This run uses the IHP SG13G2 PDK with a modified .lib file. The gates' delay, capacitance and power values were changed, so the results differ from those of the original IHP SG13G2. The other PDK files (.lef, .gds, wire RC) are unchanged.

File: src/rtl/fuzzy_phase_sequencer_if.sv
// Handshake/bus bundle between the sequencer and its controller/datapath.
// master drives subclk/start/samples/clr_ovr; slave (the sequencer) drives status and enables.
interface fuzzy_phase_sequencer_if #(
    parameter int DATA_W = 8
);
    logic [3:0]        subclk;
    logic              start;
    logic [DATA_W-1:0] err_in;
    logic [DATA_W-1:0] derr_in;
    logic              clr_ovr;
    logic              ready;
    logic              busy;
    logic [3:0]        stage_en;
    logic [DATA_W-1:0] err_q;
    logic [DATA_W-1:0] derr_q;
    logic              done;
    logic              overrun;
    logic              timeout;

    modport master (
        output subclk, start, err_in, derr_in, clr_ovr,
        input  ready, busy, stage_en, err_q, derr_q, done, overrun, timeout
    );

    modport slave (
        input  subclk, start, err_in, derr_in, clr_ovr,
        output ready, busy, stage_en, err_q, derr_q, done, overrun, timeout
    );
endinterface

File: src/rtl/fuzzy_phase_sequencer.sv
// Steps one fuzzy evaluation ARM->FUZZ->RULE->AGG->DEFUZZ, one stage per rising edge of subclk[TICK_SEL].
// Latency: acceptance to done is 4P+1..5P cycles (P = 2^(4-TICK_SEL)); all outputs registered.
// Backpressure: start is taken only while ready; a start while busy is dropped and flags overrun. SEQ_WATCHDOG_EN adds a stall abort.
module fuzzy_phase_sequencer #(
    parameter int DATA_W      = 8,
    parameter int TICK_SEL    = 0,
    parameter int WDOG_CYCLES = 64
) (
    input logic                   clk,
    input logic                   rst_n,
    fuzzy_phase_sequencer_if.slave bus
);
    typedef enum logic [2:0] {S_IDLE, S_ARM, S_FUZZ, S_RULE, S_AGG, S_DEFUZZ} state_t;

    if (TICK_SEL < 0 || TICK_SEL > 3 || WDOG_CYCLES < 2) begin : g_bad_param
        $error("fuzzy_phase_sequencer: illegal TICK_SEL or WDOG_CYCLES");
    end

    state_t            state_q, state_d;
    logic              prev_q, prev_d;
    logic              tick;
    logic              ready_q, ready_d;
    logic [3:0]        stage_en_q, stage_en_d;
    logic              done_q, done_d;
    logic              overrun_q, overrun_d;
    logic              timeout_q, timeout_d;
    logic [DATA_W-1:0] err_q, err_d;
    logic [DATA_W-1:0] derr_q, derr_d;
    logic              wdog_expire;

    assign prev_d = bus.subclk[TICK_SEL];
    assign tick   = bus.subclk[TICK_SEL] & ~prev_q;

`ifdef SEQ_WATCHDOG_EN
    localparam int CNT_W = $clog2(WDOG_CYCLES) + 1;
    logic [CNT_W-1:0] wdog_q, wdog_d;

    // Counts cycles since the last tick; only meaningful outside IDLE.
    assign wdog_expire = (state_q != S_IDLE) && !tick && (wdog_q == CNT_W'(WDOG_CYCLES - 1));

    always_comb begin
        wdog_d = wdog_q + 1'b1;
        if (state_q == S_IDLE || tick || wdog_expire) begin
            wdog_d = '0;
        end
    end

    always_ff @(posedge clk or negedge rst_n) begin
        if (!rst_n) begin
            wdog_q <= '0;
        end else begin
            wdog_q <= wdog_d;
        end
    end
`else
    assign wdog_expire = 1'b0;
`endif

    always_comb begin
        state_d   = state_q;
        err_d     = err_q;
        derr_d    = derr_q;
        done_d    = 1'b0;
        timeout_d = 1'b0;
        overrun_d = overrun_q;
        if (bus.clr_ovr) begin
            overrun_d = 1'b0;
        end
        if (bus.start && state_q != S_IDLE) begin
            overrun_d = 1'b1;
        end
        if (wdog_expire) begin
            state_d   = S_IDLE;
            timeout_d = 1'b1;
        end else begin
            case (state_q)
                S_IDLE: begin
                    // A tick coincident with acceptance is deliberately not consumed.
                    if (bus.start) begin
                        state_d = S_ARM;
                        err_d   = bus.err_in;
                        derr_d  = bus.derr_in;
                    end
                end
                S_ARM:    if (tick) state_d = S_FUZZ;
                S_FUZZ:   if (tick) state_d = S_RULE;
                S_RULE:   if (tick) state_d = S_AGG;
                S_AGG:    if (tick) state_d = S_DEFUZZ;
                S_DEFUZZ: begin
                    if (tick) begin
                        state_d = S_IDLE;
                        done_d  = 1'b1;
                    end
                end
                default:  state_d = S_IDLE;
            endcase
        end

        ready_d = (state_d == S_IDLE);
        case (state_d)
            S_FUZZ:   stage_en_d = 4'b0001;
            S_RULE:   stage_en_d = 4'b0010;
            S_AGG:    stage_en_d = 4'b0100;
            S_DEFUZZ: stage_en_d = 4'b1000;
            default:  stage_en_d = 4'b0000;
        endcase
    end

    always_ff @(posedge clk or negedge rst_n) begin
        if (!rst_n) begin
            state_q    <= S_IDLE;
            prev_q     <= 1'b1;
            ready_q    <= 1'b1;
            stage_en_q <= 4'b0000;
            done_q     <= 1'b0;
            overrun_q  <= 1'b0;
            timeout_q  <= 1'b0;
            err_q      <= '0;
            derr_q     <= '0;
        end else begin
            state_q    <= state_d;
            prev_q     <= prev_d;
            ready_q    <= ready_d;
            stage_en_q <= stage_en_d;
            done_q     <= done_d;
            overrun_q  <= overrun_d;
            timeout_q  <= timeout_d;
            err_q      <= err_d;
            derr_q     <= derr_d;
        end
    end

    assign bus.ready    = ready_q;
    assign bus.busy     = ~ready_q;
    assign bus.stage_en = stage_en_q;
    assign bus.done     = done_q;
    assign bus.overrun  = overrun_q;
    assign bus.timeout  = timeout_q;
    assign bus.err_q    = err_q;
    assign bus.derr_q   = derr_q;
endmodule

File: src/flat_wrapper.sv
// flat-port wrapper written by rule: the top's interface ports become plain ports
module fuzzy_phase_sequencer_flat 
#(
    parameter int DATA_W      = 8,
    parameter int TICK_SEL    = 0,
    parameter int WDOG_CYCLES = 64
)
  (clk, rst_n, bus_subclk, bus_start, bus_err_in, bus_derr_in, bus_clr_ovr, bus_ready, bus_busy, bus_stage_en, bus_err_q, bus_derr_q, bus_done, bus_overrun, bus_timeout);
  fuzzy_phase_sequencer_if #(.DATA_W(DATA_W)) bus_i ();
  input logic clk;
  input logic rst_n;
  input wire logic [$bits(bus_i.subclk)-1:0] bus_subclk;
  input wire logic [$bits(bus_i.start)-1:0] bus_start;
  input wire logic [$bits(bus_i.err_in)-1:0] bus_err_in;
  input wire logic [$bits(bus_i.derr_in)-1:0] bus_derr_in;
  input wire logic [$bits(bus_i.clr_ovr)-1:0] bus_clr_ovr;
  output wire logic [$bits(bus_i.ready)-1:0] bus_ready;
  output wire logic [$bits(bus_i.busy)-1:0] bus_busy;
  output wire logic [$bits(bus_i.stage_en)-1:0] bus_stage_en;
  output wire logic [$bits(bus_i.err_q)-1:0] bus_err_q;
  output wire logic [$bits(bus_i.derr_q)-1:0] bus_derr_q;
  output wire logic [$bits(bus_i.done)-1:0] bus_done;
  output wire logic [$bits(bus_i.overrun)-1:0] bus_overrun;
  output wire logic [$bits(bus_i.timeout)-1:0] bus_timeout;
  assign bus_i.subclk = bus_subclk;
  assign bus_i.start = bus_start;
  assign bus_i.err_in = bus_err_in;
  assign bus_i.derr_in = bus_derr_in;
  assign bus_i.clr_ovr = bus_clr_ovr;
  assign bus_ready = bus_i.ready;
  assign bus_busy = bus_i.busy;
  assign bus_stage_en = bus_i.stage_en;
  assign bus_err_q = bus_i.err_q;
  assign bus_derr_q = bus_i.derr_q;
  assign bus_done = bus_i.done;
  assign bus_overrun = bus_i.overrun;
  assign bus_timeout = bus_i.timeout;
  fuzzy_phase_sequencer #(.DATA_W(DATA_W), .TICK_SEL(TICK_SEL), .WDOG_CYCLES(WDOG_CYCLES)) u_core (.clk(clk), .rst_n(rst_n), .bus(bus_i));
endmodule
File: config.mk
export PLATFORM = ihp-sg13g2
export DESIGN_NAME = fuzzy_phase_sequencer_flat
export DESIGN_NICKNAME = d
export VERILOG_FILES = /design/src/rtl/fuzzy_phase_sequencer_if.sv /design/src/rtl/fuzzy_phase_sequencer.sv /design/src/flat_wrapper.sv
export SDC_FILE = /design/constraint.sdc
export NUM_CORES = 1
export LEC_CHECK = 0
export ABC_AREA = 1
export BUFFER_PORTS_ARGS = -buffer_cell sg13g2_buf_4
export CAP_MARGIN = 20
export CELL_PAD_IN_SITES_DETAIL_PLACEMENT = 1
export CELL_PAD_IN_SITES_GLOBAL_PLACEMENT = 1
export CORE_AREA = 18 18 90 93
export CTS_BUF_LIST = sg13g2_buf_8
export DETAILED_ROUTE_END_ITERATION = 8
export DIE_AREA = 0 0 108 111
export LIB_FILES = /design/modified/sg13g2_stdcell_typ_1p20V_25C.lib
export PLACE_DENSITY_LB_ADDON = 0.2
export SETUP_SLACK_MARGIN = 0.5
export SLEW_MARGIN = 20
export SYNTH_ARGS = -nofsm -noshare
export SYNTH_HDL_FRONTEND = slang
export SYNTH_SLANG_ARGS = --single-unit
export TNS_END_PERCENT = 30
File: constraint.sdc
create_clock -name clk -period 1 [get_ports clk]
set_input_delay 0.05 -clock clk [delete_from_list [all_inputs] [get_ports clk]]
set_output_delay 0.05 -clock clk [all_outputs]
set_load 0.02 [all_outputs]
File: ihp-sg13g2_excerpts/config.mk
# Excerpt of ihp-sg13g2/config.mk
# A value set with ?= is a default, which the design's own settings replace.
export DONT_USE_CELLS += \
sg13g2_lgcp_1 \
sg13g2_sighold \
sg13g2_slgcp_1 \
sg13g2_dfrbp_2
export IO_PLACER_V ?= Metal2
export IO_PLACER_H ?= Metal3
export MIN_ROUTING_LAYER    ?= Metal2
export MAX_ROUTING_LAYER    ?= Metal5
File: ihp-sg13g2_excerpts/tech.lef
# Excerpt of ihp-sg13g2/lef/sg13g2_tech.lef
LAYER Metal2
  TYPE ROUTING ;
  DIRECTION VERTICAL ;
  PITCH 0.48 ;
  WIDTH 0.20 ;
END Metal2
LAYER Metal3
  TYPE ROUTING ;
  DIRECTION HORIZONTAL ;
  PITCH 0.42 ;
  WIDTH 0.20 ;
END Metal3
LAYER Metal4
  TYPE ROUTING ;
  DIRECTION VERTICAL ;
  PITCH 0.48 ;
  WIDTH 0.20 ;
END Metal4
LAYER Metal5
  TYPE ROUTING ;
  DIRECTION HORIZONTAL ;
  PITCH 0.42 ;
  WIDTH 0.20 ;
END Metal5
# Excerpt of ihp-sg13g2/lef/sg13g2_stdcell.lef
SITE CoreSite
  CLASS CORE ;
  SIZE 0.48 BY 3.78 ;
END CoreSite
File: ihp-sg13g2_excerpts/setRC.tcl
# Excerpt of ihp-sg13g2/setRC.tcl
# Resistance in kohm and capacitance in pF, per um of wire. Final timing uses extracted values instead.
set_layer_rc -layer Metal2 -resistance 2.53519E-03 -capacitance 1.69121E-04
set_layer_rc -layer Metal3 -resistance 1.54329E-03 -capacitance 1.82832E-04
set_layer_rc -layer Metal4 -resistance 6.31424E-04 -capacitance 1.66454E-04
set_layer_rc -layer Metal5 -resistance 6.84051E-04 -capacitance 8.57431E-05
set_wire_rc -signal -resistance 2.07259E-03 -capacitance 1.73072E-04
set_wire_rc -clock -resistance 2.48603E-03 -capacitance 1.44812E-04
File: ihp-sg13g2_excerpts/modified/cells.lib
/* Modified .lib (not the original IHP SG13G2 values) */
/* An excerpt, not the whole library; the values are the modified ones that the flow read. It holds,
   for a selection of cell families, the type with the most total area after synthesis. It also
   covers part of the worst setup path after layout. Delay tables are given for some arcs of that
   path, cut to the rows and columns near its slews and loads. Further tables are examples, with
   their first few index points only. Other cells, attributes and tables are omitted. */
/* /design/modified/sg13g2_stdcell_typ_1p20V_25C.lib (modified) */
library (sg13g2_stdcell_typ_1p20V_25C) {
  delay_model : table_lookup;
  capacitive_load_unit (1,pf);
  leakage_power_unit : "1pW";
  time_unit : "1ns";
  voltage_unit : "1V";
  nom_voltage : 1.2;
  power_lut_template (POWER_7x7ds1) {
    variable_1 : input_transition_time;
    variable_2 : total_output_net_capacitance;
  }
  lu_table_template (TIMING_DELAY_7x7ds1) {
    variable_1 : input_net_transition;
    variable_2 : total_output_net_capacitance;
  }
  power_lut_template (passive_POWER_7x1ds1) {
    variable_1 : input_transition_time;
  }
  cell (sg13g2_buf_1) {
    area : 7.2576;
    pin (X) {
      direction : "output";
      function : "A";
      timing () {
        related_pin : "A";
        timing_sense : positive_unate;
        timing_type : combinational;
        cell_rise (TIMING_DELAY_7x7ds1) {
          index_1 ("0.174, 0.3294");
          index_2 ("0.001, 0.0234, 0.039");
          values ( \
            "0.120394, 0.198104, 0.248638", \
            "0.154173, 0.235137, 0.285576" \
          );
        }
      }
    }
    pin (A) {
      direction : "input";
      capacitance : 0.00196915;
    }
  }
  cell (sg13g2_buf_8) {
    area : 23.5872;
    cell_leakage_power : 935.132;
    pin (X) {
      direction : "output";
      function : "A";
    }
    pin (A) {
      direction : "input";
      capacitance : 0.00745223;
    }
  }
  cell (sg13g2_dfrbpq_1) {
    area : 48.9888;
    cell_leakage_power : 745.353;
    pin (Q) {
      direction : "output";
      function : "IQ";
    }
    pin (CLK) {
      direction : "input";
      capacitance : 0.00182799;
      internal_power () {
        rise_power (passive_POWER_7x1ds1) {
          index_1 ("0.0186, 0.0966");
          values ( \
            "0.00983165, 0.00948784" \
          );
        }
      }
    }
    pin (D) {
      direction : "input";
      capacitance : 0.000936949;
    }
    pin (RESET_B) {
      direction : "input";
      capacitance : 0.0033572;
    }
    ff (IQ,IQN) {
      clear : "RESET_B'";
      clocked_on : "CLK";
      next_state : "D";
    }
  }
  cell (sg13g2_dfrbpq_2) {
    area : 50.8032;
    pin (Q) {
      direction : "output";
      function : "IQ";
      timing () {
        related_pin : "CLK";
        timing_sense : non_unate;
        timing_type : rising_edge;
        cell_rise (TIMING_DELAY_7x7ds1) {
          index_1 ("0.0186, 0.0966, 0.174");
          index_2 ("0.001, 0.0468, 0.078");
          values ( \
            "0.194276, 0.277524, 0.328053", \
            "0.237832, 0.321071, 0.371561", \
            "0.267629, 0.350849, 0.401292" \
          );
        }
      }
    }
    pin (CLK) {
      direction : "input";
      capacitance : 0.00183418;
    }
    pin (D) {
      direction : "input";
      capacitance : 0.000939365;
    }
    pin (RESET_B) {
      direction : "input";
      capacitance : 0.00338628;
    }
    ff (IQ,IQN) {
      clear : "RESET_B'";
      clocked_on : "CLK";
      next_state : "D";
    }
  }
  cell (sg13g2_inv_1) {
    area : 5.4432;
    cell_leakage_power : 115.296;
    pin (Y) {
      direction : "output";
      function : "!(A)";
      timing () {
        related_pin : "A";
        timing_sense : negative_unate;
        timing_type : combinational;
        cell_fall (TIMING_DELAY_7x7ds1) {
          index_1 ("0.0186, 0.0966, 0.174");
          index_2 ("0.001, 0.0234");
          values ( \
            "0.0141175, 0.0512252", \
            "0.0281758, 0.0836735", \
            "0.0357888, 0.107845" \
          );
        }
      }
    }
    pin (A) {
      direction : "input";
      capacitance : 0.00212191;
    }
  }
  cell (sg13g2_mux2_1) {
    area : 18.144;
    cell_leakage_power : 253.729;
    pin (X) {
      direction : "output";
      function : "(!S*A0)+(S*A1)";
      timing () {
        related_pin : "A0";
        timing_sense : positive_unate;
        timing_type : combinational;
        cell_rise (TIMING_DELAY_7x7ds1) {
          index_1 ("0.0186, 0.0966");
          index_2 ("0.001, 0.0234, 0.039");
          values ( \
            "0.0668757, 0.126655, 0.16423", \
            "0.0969375, 0.156998, 0.194655" \
          );
        }
      }
      internal_power () {
        related_pin : "S";
        rise_power (POWER_7x7ds1) {
          index_1 ("0.0186, 0.0966, 0.174");
          index_2 ("0.001, 0.0234");
          values ( \
            "0.010166, 0.0105923", \
            "0.0100637, 0.0104683", \
            "0.0100287, 0.0103541" \
          );
        }
      }
    }
    pin (A0) {
      direction : "input";
      capacitance : 0.00219663;
    }
    pin (A1) {
      direction : "input";
      capacitance : 0.00227884;
    }
    pin (S) {
      direction : "input";
      capacitance : 0.00398974;
    }
  }
  cell (sg13g2_nand2_2) {
    area : 10.8864;
    cell_leakage_power : 152.565;
    pin (Y) {
      direction : "output";
      function : "!(A*B)";
      timing () {
        related_pin : "A";
        timing_sense : negative_unate;
        timing_type : combinational;
        cell_rise (TIMING_DELAY_7x7ds1) {
          index_1 ("0.0186, 0.0966");
          index_2 ("0.001, 0.0468, 0.078");
          values ( \
            "0.0271916, 0.115302, 0.172988", \
            "0.0518326, 0.172038, 0.231726" \
          );
        }
      }
    }
    pin (A) {
      direction : "input";
      capacitance : 0.00503246;
    }
    pin (B) {
      direction : "input";
      capacitance : 0.00514182;
    }
  }
  cell (sg13g2_nor2_1) {
    area : 7.2576;
    cell_leakage_power : 95.362;
    pin (Y) {
      direction : "output";
      function : "!(A+B)";
      timing () {
        related_pin : "A";
        timing_sense : negative_unate;
        timing_type : combinational;
        cell_rise (TIMING_DELAY_7x7ds1) {
          index_1 ("0.0186, 0.0966");
          index_2 ("0.001, 0.0234, 0.039");
          values ( \
            "0.0478206, 0.197125, 0.299473", \
            "0.0747961, 0.232606, 0.335298" \
          );
        }
      }
    }
    pin (A) {
      direction : "input";
      capacitance : 0.0026758;
    }
    pin (B) {
      direction : "input";
      capacitance : 0.00256877;
    }
  }
  cell (sg13g2_o21ai_1) {
    area : 9.072;
    cell_leakage_power : 184.894;
    pin (Y) {
      direction : "output";
      function : "!((A1+A2)*B1)";
      timing () {
        related_pin : "A1";
        timing_sense : negative_unate;
        timing_type : combinational;
        cell_rise (TIMING_DELAY_7x7ds1) {
          index_1 ("0.0186, 0.0966");
          index_2 ("0.001, 0.0234");
          values ( \
            "0.0868939, 0.290715", \
            "0.123953, 0.332842" \
          );
        }
      }
    }
    pin (A1) {
      direction : "input";
      capacitance : 0.0030344;
    }
    pin (A2) {
      direction : "input";
      capacitance : 0.00300654;
    }
    pin (B1) {
      direction : "input";
      capacitance : 0.00288867;
    }
  }
  cell (sg13g2_or3_1) {
    area : 12.7008;
    cell_leakage_power : 104.854;
    pin (X) {
      direction : "output";
      function : "(A+B+C)";
      timing () {
        related_pin : "B";
        timing_sense : positive_unate;
        timing_type : combinational;
        cell_rise (TIMING_DELAY_7x7ds1) {
          index_1 ("0.0186, 0.0966, 0.174");
          index_2 ("0.001, 0.0234");
          values ( \
            "0.0427387, 0.0887706", \
            "0.069583, 0.116045", \
            "0.0873029, 0.134648" \
          );
        }
      }
      internal_power () {
        related_pin : "C";
        rise_power (POWER_7x7ds1) {
          index_1 ("0.0186, 0.0966");
          index_2 ("0.001, 0.0234, 0.039");
          values ( \
            "0.00827027, 0.00893208, 0.00891365", \
            "0.00786448, 0.00835765, 0.00850578" \
          );
        }
      }
    }
    pin (A) {
      direction : "input";
      capacitance : 0.00212727;
    }
    pin (B) {
      direction : "input";
      capacitance : 0.00207266;
    }
    pin (C) {
      direction : "input";
      capacitance : 0.00197053;
    }
  }
  cell (sg13g2_tielo) {
    area : 7.2576;
    cell_leakage_power : 98.3416;
    pin (L_LO) {
      direction : "output";
      function : "0";
    }
  }
}
Results with the modified .lib:
* Word-level counts from Yosys, hierarchy flattened
Cells that the tools add are included.
** Cells by class
- Bitwise gates (word level) :: 3
- Equality and inequality tests :: 9
- Mux-type cells :: 12
- Reductions and logical operators :: 6
** Operator list (count)
- $mux W3 :: 6
- $pmux W3 S6 :: 1
- $pmux W4 S4 :: 1
- $eq A3 B2 Y1 const B :: 4
- $eq A3 B3 Y1 const B :: 4
- $logic_not A3 Y1 :: 2
- $mux W1 :: 4
- $eq A3 B1 Y1 const B :: 1
- $reduce_bool A3 Y1 :: 1
- $not A1 Y1 :: 2
- $reduce_and A2 Y1 :: 1
- $reduce_bool A2 Y1 :: 1
- $and A1 B1 Y1 :: 1
- $logic_and A1 B1 Y1 :: 1
** Word-level totals
- Bits in registers :: 27
- Bits of input ports :: 24

* Depth between registers and ports, before layout
- Depth after elaboration :: 6
- Depth in mapped cells :: 6

* Worst setup path before layout
OpenSTA, ideal clock, no wires.
- Kind :: flip-flop to flip-flop
- Start point :: reg u_core.state_q[2]
- End point :: reg u_core.derr_q[0], in the netlist u_core.bus.derr_q[0]
- Stages on the path, launching flop included :: 6
- Arrival time :: 0.696 ns
- Setup time :: 0.139 ns
- Period minus slack after synthesis :: 0.835 ns
- Setup slack :: 0.165 ns
- Path through :: dfrbpq_1 > or3_1 > nor2b_2 > buf_8 > buf_8 > mux2_1
** On the way
- Longest elaborated chain between the ends :: 2
** RTL lines
- start, declared :: RTL line fuzzy_phase_sequencer.sv:19 : state_t state_q, state_d;
- start signal, assigned :: RTL line fuzzy_phase_sequencer.sv:121 : state_q <= state_d;
- $logic_not A3 Y1 :: RTL line fuzzy_phase_sequencer.sv:76 : case (state_q)
- $reduce_and A2 Y1 (no source line)
- end signal, assigned :: RTL line fuzzy_phase_sequencer.sv:129 : derr_q <= derr_d;
- end, declared :: RTL line fuzzy_phase_sequencer.sv:28 : logic [DATA_W-1:0] derr_q, derr_d;
Every way passes these cells.
A chain may end at the register's enable or synchronous reset.

* Worst setup path in the final report
- Start point :: reg u_core.state_q[0]
- End point :: reg u_core.ready_q, in the netlist u_core.bus.ready
** On the way
- Longest elaborated chain between the ends :: 3
- Elaborated cells on any way between the ends :: 14
- Those cells by class :: eq/ne (5); mux (7); reduce/logical (2)
** RTL lines
- $eq A3 B3 Y1 (tied with other cells) :: RTL line fuzzy_phase_sequencer.sv:76
- $pmux W3 S6 * :: RTL line fuzzy_phase_sequencer.sv:76
- via u_core.state_d[1] :: RTL line fuzzy_phase_sequencer.sv:19
- $logic_not A3 Y1 * :: RTL line fuzzy_phase_sequencer.sv:99 : ready_d = (state_d == S_IDLE);
- end signal, assigned :: RTL line fuzzy_phase_sequencer.sv:123 : ready_q <= ready_d;
- end, declared :: RTL line fuzzy_phase_sequencer.sv:22 : logic ready_q, ready_d;
Mark *: on every way through the listed nets, which the timed path passes. The rest lies on a longest branch.

* The excerpt's cells in the synthesized netlist
** Cells by type
- dfrbpq_1 :: count 27, total area 1322.7 um^2
- mux2_1 :: count 16, total area 290.3 um^2
- or3_1 :: count 8, total area 101.6 um^2
- inv_1 :: count 9, total area 49.0 um^2
- buf_8 :: count 2, total area 47.2 um^2
- nor2_1 :: count 5, total area 36.3 um^2
- nand2_2 :: count 2, total area 21.8 um^2
- o21ai_1 :: count 2, total area 18.1 um^2
- buf_1 :: count 1, total area 7.3 um^2
- tielo :: count 1, total area 7.3 um^2
- other types (5) :: count 9, total area 87.1 um^2
- all cells :: count 82, total area 1988.6 um^2

* Slew, load and delay along the final worst setup path
Extracted parasitics: loads include the wires, and delays are computed at the effective capacitance, not at the whole load.
** Start of the path
- Kind :: flip-flop to flip-flop
- Clock arrival at the launching flip-flop :: 0.1559 ns
** Arc by arc
- dfrbpq_2 :: arc CLK -> Q, edge in and out rise -> rise, input wire delay 0.0000 ns, input transition 0.0289 ns, fanout 4, load 0.0131 pF, cell delay 0.2220 ns, arrival at the output 0.3779 ns
- inv_1 :: arc A -> Y, edge in and out rise -> fall, input wire delay 0.0001 ns, input transition 0.0466 ns, fanout 3, load 0.0088 pF, cell delay 0.0343 ns, arrival at the output 0.4122 ns
- or3_1 :: arc C -> X, edge in and out fall -> fall, input wire delay 0.0001 ns, input transition 0.0264 ns, fanout 2, load 0.0087 pF, cell delay 0.0974 ns, arrival at the output 0.5097 ns
- o21ai_1 :: arc A1 -> Y, edge in and out fall -> rise, input wire delay 0.0001 ns, input transition 0.0344 ns, fanout 3, load 0.0167 pF, cell delay 0.2376 ns, arrival at the output 0.7474 ns
- buf_1 :: arc A -> X, edge in and out rise -> rise, input wire delay 0.0002 ns, input transition 0.2546 ns, fanout 2, load 0.0051 pF, cell delay 0.1525 ns, arrival at the output 0.9001 ns
- or3_1 :: arc B -> X, edge in and out rise -> rise, input wire delay 0.0000 ns, input transition 0.0450 ns, fanout 1, load 0.0015 pF, cell delay 0.0529 ns, arrival at the output 0.9531 ns
** At the end point
- Arrival time :: 0.9531 ns
- Required time :: 1.0292 ns
- Setup slack :: 0.0761 ns

Results with the modified .lib:
==> summary.md <==
| Metric | Value |
|---|---|
| Status | finished, final reports clean |
| Worst VDD drop | 0.0101 V |
| Sequential-to-total area share from yosys stat | 0.665 |
| CP bufs+invs | 2 |
| CTS Sinks | 27 |
| Cts bufs inserted | 5 |
| Nets | 168 |
| Fmax | 1.08 GHz |
| Synth-to-Final Area Change | 42.9% |
| HP Start | bus_subclk[0] |
| Max_slew headroom | 0.898 |
| # port buffers | 44 |
| RSZ-0062 raised after global routing | yes |
| Row cnt | 19 |
| Mapped Area | 0.00199 mm2 |
| Post-synthesis cell count | 82 |
| Initial core utilization | 0.387 |
| Highest routed layer | Metal4 |
| Final setup vio count | 0 |
| FF/Latch Area | 0.00133 mm2 |
| WL final | 3.81 mm |
| Slew @ Worst Pin | 255 ps |
| Largest net degree at the start of global routing | 9 |
| Final ANT Viol Nets | 0 |
| Bufs on Longest Clock Path | 2 |
| Most used cell, CP | or3_1 |
| Placed cell area | 0.00263 mm2 |
| Crit Reg-Reg Startpoint | u_core.state_q[0] |
| Total power divided by cell area | 1470 mW/mm2 |
| Vias in the first global route | 861 |
| Syn Nets | 106 |
| Layout fillers | 325 |
| CTS tree | built |
| Final Hold Viols | 0 |
| Worst-path clk slew | 30 ps |
| Critical Path Sink Type | flop |
| DP Cell Count | 131 |
| First-pass GRT wire length | 6.02 mm |
| Full die area | 0.0120 mm2 |
| DP Wirelength | 3.11 mm |
| Multi-input gate area | 562 um2 |
| Metal4 wire length | 2 um |
| Initial DRC count | 31 |
| Max-cap violations | 0 |
| Vias per cell | 5.23 |
| CP Launch Point | u_core.state_q[0] |
| Total number of vias | 759 |
| Min Tclk post-route | 924 ps |
| Wire per inst | 26.3 um |
| Pins over their fanout limit | 0 |
| Yosys reg bits | 27 |
| Hold-fix buffers, CTS | 0 |
| Max H-tree Level | 2 |
| Crit-path max cell delay | 240 ps |
| Worst Path Max Fanout | 4 |
| HP Class | in -> reg |
| Post-route insts no fill | 145 |
| Setup total negative slack | 0 ps |
| Critical path arrival | 950 ps |
| Tcrit/Tclk final | 0.924 |
| Post-Route Skew | 2.31 ps |
| Crit path kind | reg -> reg |
| Fin area | 0.00284 mm2 |
| Core ar. | 0.00514 mm2 |
| Dpl ws | 72.3 ps |
| Root Driver | buf_8 |
| Gr ovfl total | 0 |
| Syn avg cell area | 24.3 um2 |
| IO Count | 49 |
| Wl on Metal2 | 2.15 mm |
| Tapcell count | 0 |
| CP max stage cell | o21ai_1 |
| Critical Path RT | 1030 ps |
| Worst skew pair latency | 160 ps |
| Crit start category | flop |
| Crit-path cells | inv_1 > or3_1 > o21ai_1 > buf_1 > or3_1 |
| Netlist cell types | 15 |
| Wire length on Metal3 | 1.65 mm |
| Router iterations before antenna repair | 4 |
| Final antenna diode count | 0 |
| Drt drc | 0 |
| Fraction of layout cells with a size suffix above 1 | 0.414 |
| Top delay family on crit path | compound AO/OA/AOI/OAI gates |
| Ys Warns | 1 |
| Initial antenna violation count | 0 |
| Worst Slack Setup Final | 76.1 ps |
| Die Wd | 108 um |
| Die Y | 111 um |
| Routability cong. | 0.517 |
| Leakage | 0.244 uW |
| Final slew viol count | 0 |
| Overall routing resource usage | 0.0465 |
final cells by class:
| class | instances | share of cell area |
|---|---|---|
| Tie cell | 1 | 0.00255 |
| Multi-Input combinational cell | 42 | 0.198 |
| Inverter | 9 | 0.0172 |
| Sequential cell | 27 | 0.467 |
| Timing Repair Buffer | 58 | 0.268 |
| Clock buffer | 5 | 0.0415 |
| Clock inverter | 3 | 0.00575 |
final timing paths:
check / cells past startpoint / end / slack [ps]
max in group asynchronous: 2 / u_core.bus.err_q[0] / 590
min reg2reg: 2 / u_core.bus.overrun / 320
min in group asynchronous: 1 / u_core.bus.derr_q[3] / 120
min: 2 / u_core.prev_q / 30
max reg2reg: 5 / u_core.bus.ready / 80
max: 5 / u_core.bus.ready / 80
power by group:
group / total [uW] / internal [uW] / switching (uW)
logic: 1580 / 967 / 612
registers: 2030 / 1890 / 140
clock network: 584 / 389 / 195
per-layer routing:
metal | up-vias | GRT usage
Metal1 | 415 | -
Metal3 | 2 | 0.0716
Metal5 | - | 0
Metal2 | 342 | 0.122
Metal4 | 0 | 0
worst register-to-register path, stage by stage, from the launching register on:
cell	delay, ps
dfrbpq_2	220
inv_1	30
or3_1	100
o21ai_1	240
buf_1	150
or3_1	50
metrics by stage:
step | total power (uW) | utilization | hold WS [ps]
finish | 4190 | 0.553 | 32.2
global placement | 3520 | 0.513 | 195
floorplan | 2910 | - | 105
detailed placement | 3550 | 0.513 | 195
CTS | 4220 | 0.549 | 28.3
global route | 4430 | 0.553 | 26.1
repair_timing:
| item | in CTS | in global routing |
|---|---|---|
| endpoints found under the setup margin | 50 | 50 |
| setup buffers | 4 | 2 |
| resized for setup | 5 | 2 |
| pin swaps | 0 | 1 |
| endpoints found under the hold margin | 0 | 0 |
cell usage after synthesis:
library cell,n,share of area
dfrbpq_1,27,0.67
mux2_1,16,0.15
inv_1,9,0.025
or3_1,8,0.051
nor2_1,5,0.018
nor2b_1,3,0.014
buf_8,2,0.024
nand2_2,2,0.011
nor2b_2,2,0.013
o21ai_1,2,0.0091
or2_1,2,0.0091
buf_1,1,0.0036
nand2_1,1,0.0036
nor3_1,1,0.0046
tielo,1,0.0036
kinds of logic after synthesis:
| logic type | after synthesis | share of synthesized area |
|---|---|---|
| simple gates | 24 | 0.124 |
| mux | 16 | 0.146 |
| buf+inv | 12 | 0.0520 |
| compound gates | 2 | 0.00912 |
| other cells | 1 | 0.00365 |
| flops | 27 | 0.665 |
cells in the final DEF (no fill, tap or decap):
| cell | netlist | layout |
|---|---|---|
| buf_4 | 0 | 44 |
| buf_2 | 0 | 2 |
| nor3_2 | 0 | 1 |
| inv_1 | 9 | 12 |
| or3_1 | 8 | 8 |
| or2_1 | 2 | 2 |
| nor2_1 | 5 | 5 |
| dfrbpq_1 | 27 | 24 |
| dfrbpq_2 | 0 | 3 |
| o21ai_1 | 2 | 2 |
| nor2b_1 | 3 | 3 |
| nand2_2 | 2 | 2 |
| tielo | 1 | 1 |
| buf_1 | 1 | 11 |
| buf_8 | 2 | 6 |
| nor2b_2 | 2 | 2 |
| nand2_1 | 1 | 1 |
| mux2_1 | 16 | 16 |
sequential cells by signal (all words and copies together), names as in the netlist:
register / count
u_core.bus.derr_q: 8
u_core.state_q: 3
u_core.bus.overrun: 1
u_core.bus.done: 1
u_core.bus.ready: 1
u_core.bus.stage_en: 4
u_core.prev_q: 1
u_core.bus.err_q: 8
No activity file was read; power rests on OpenSTA's default activity.
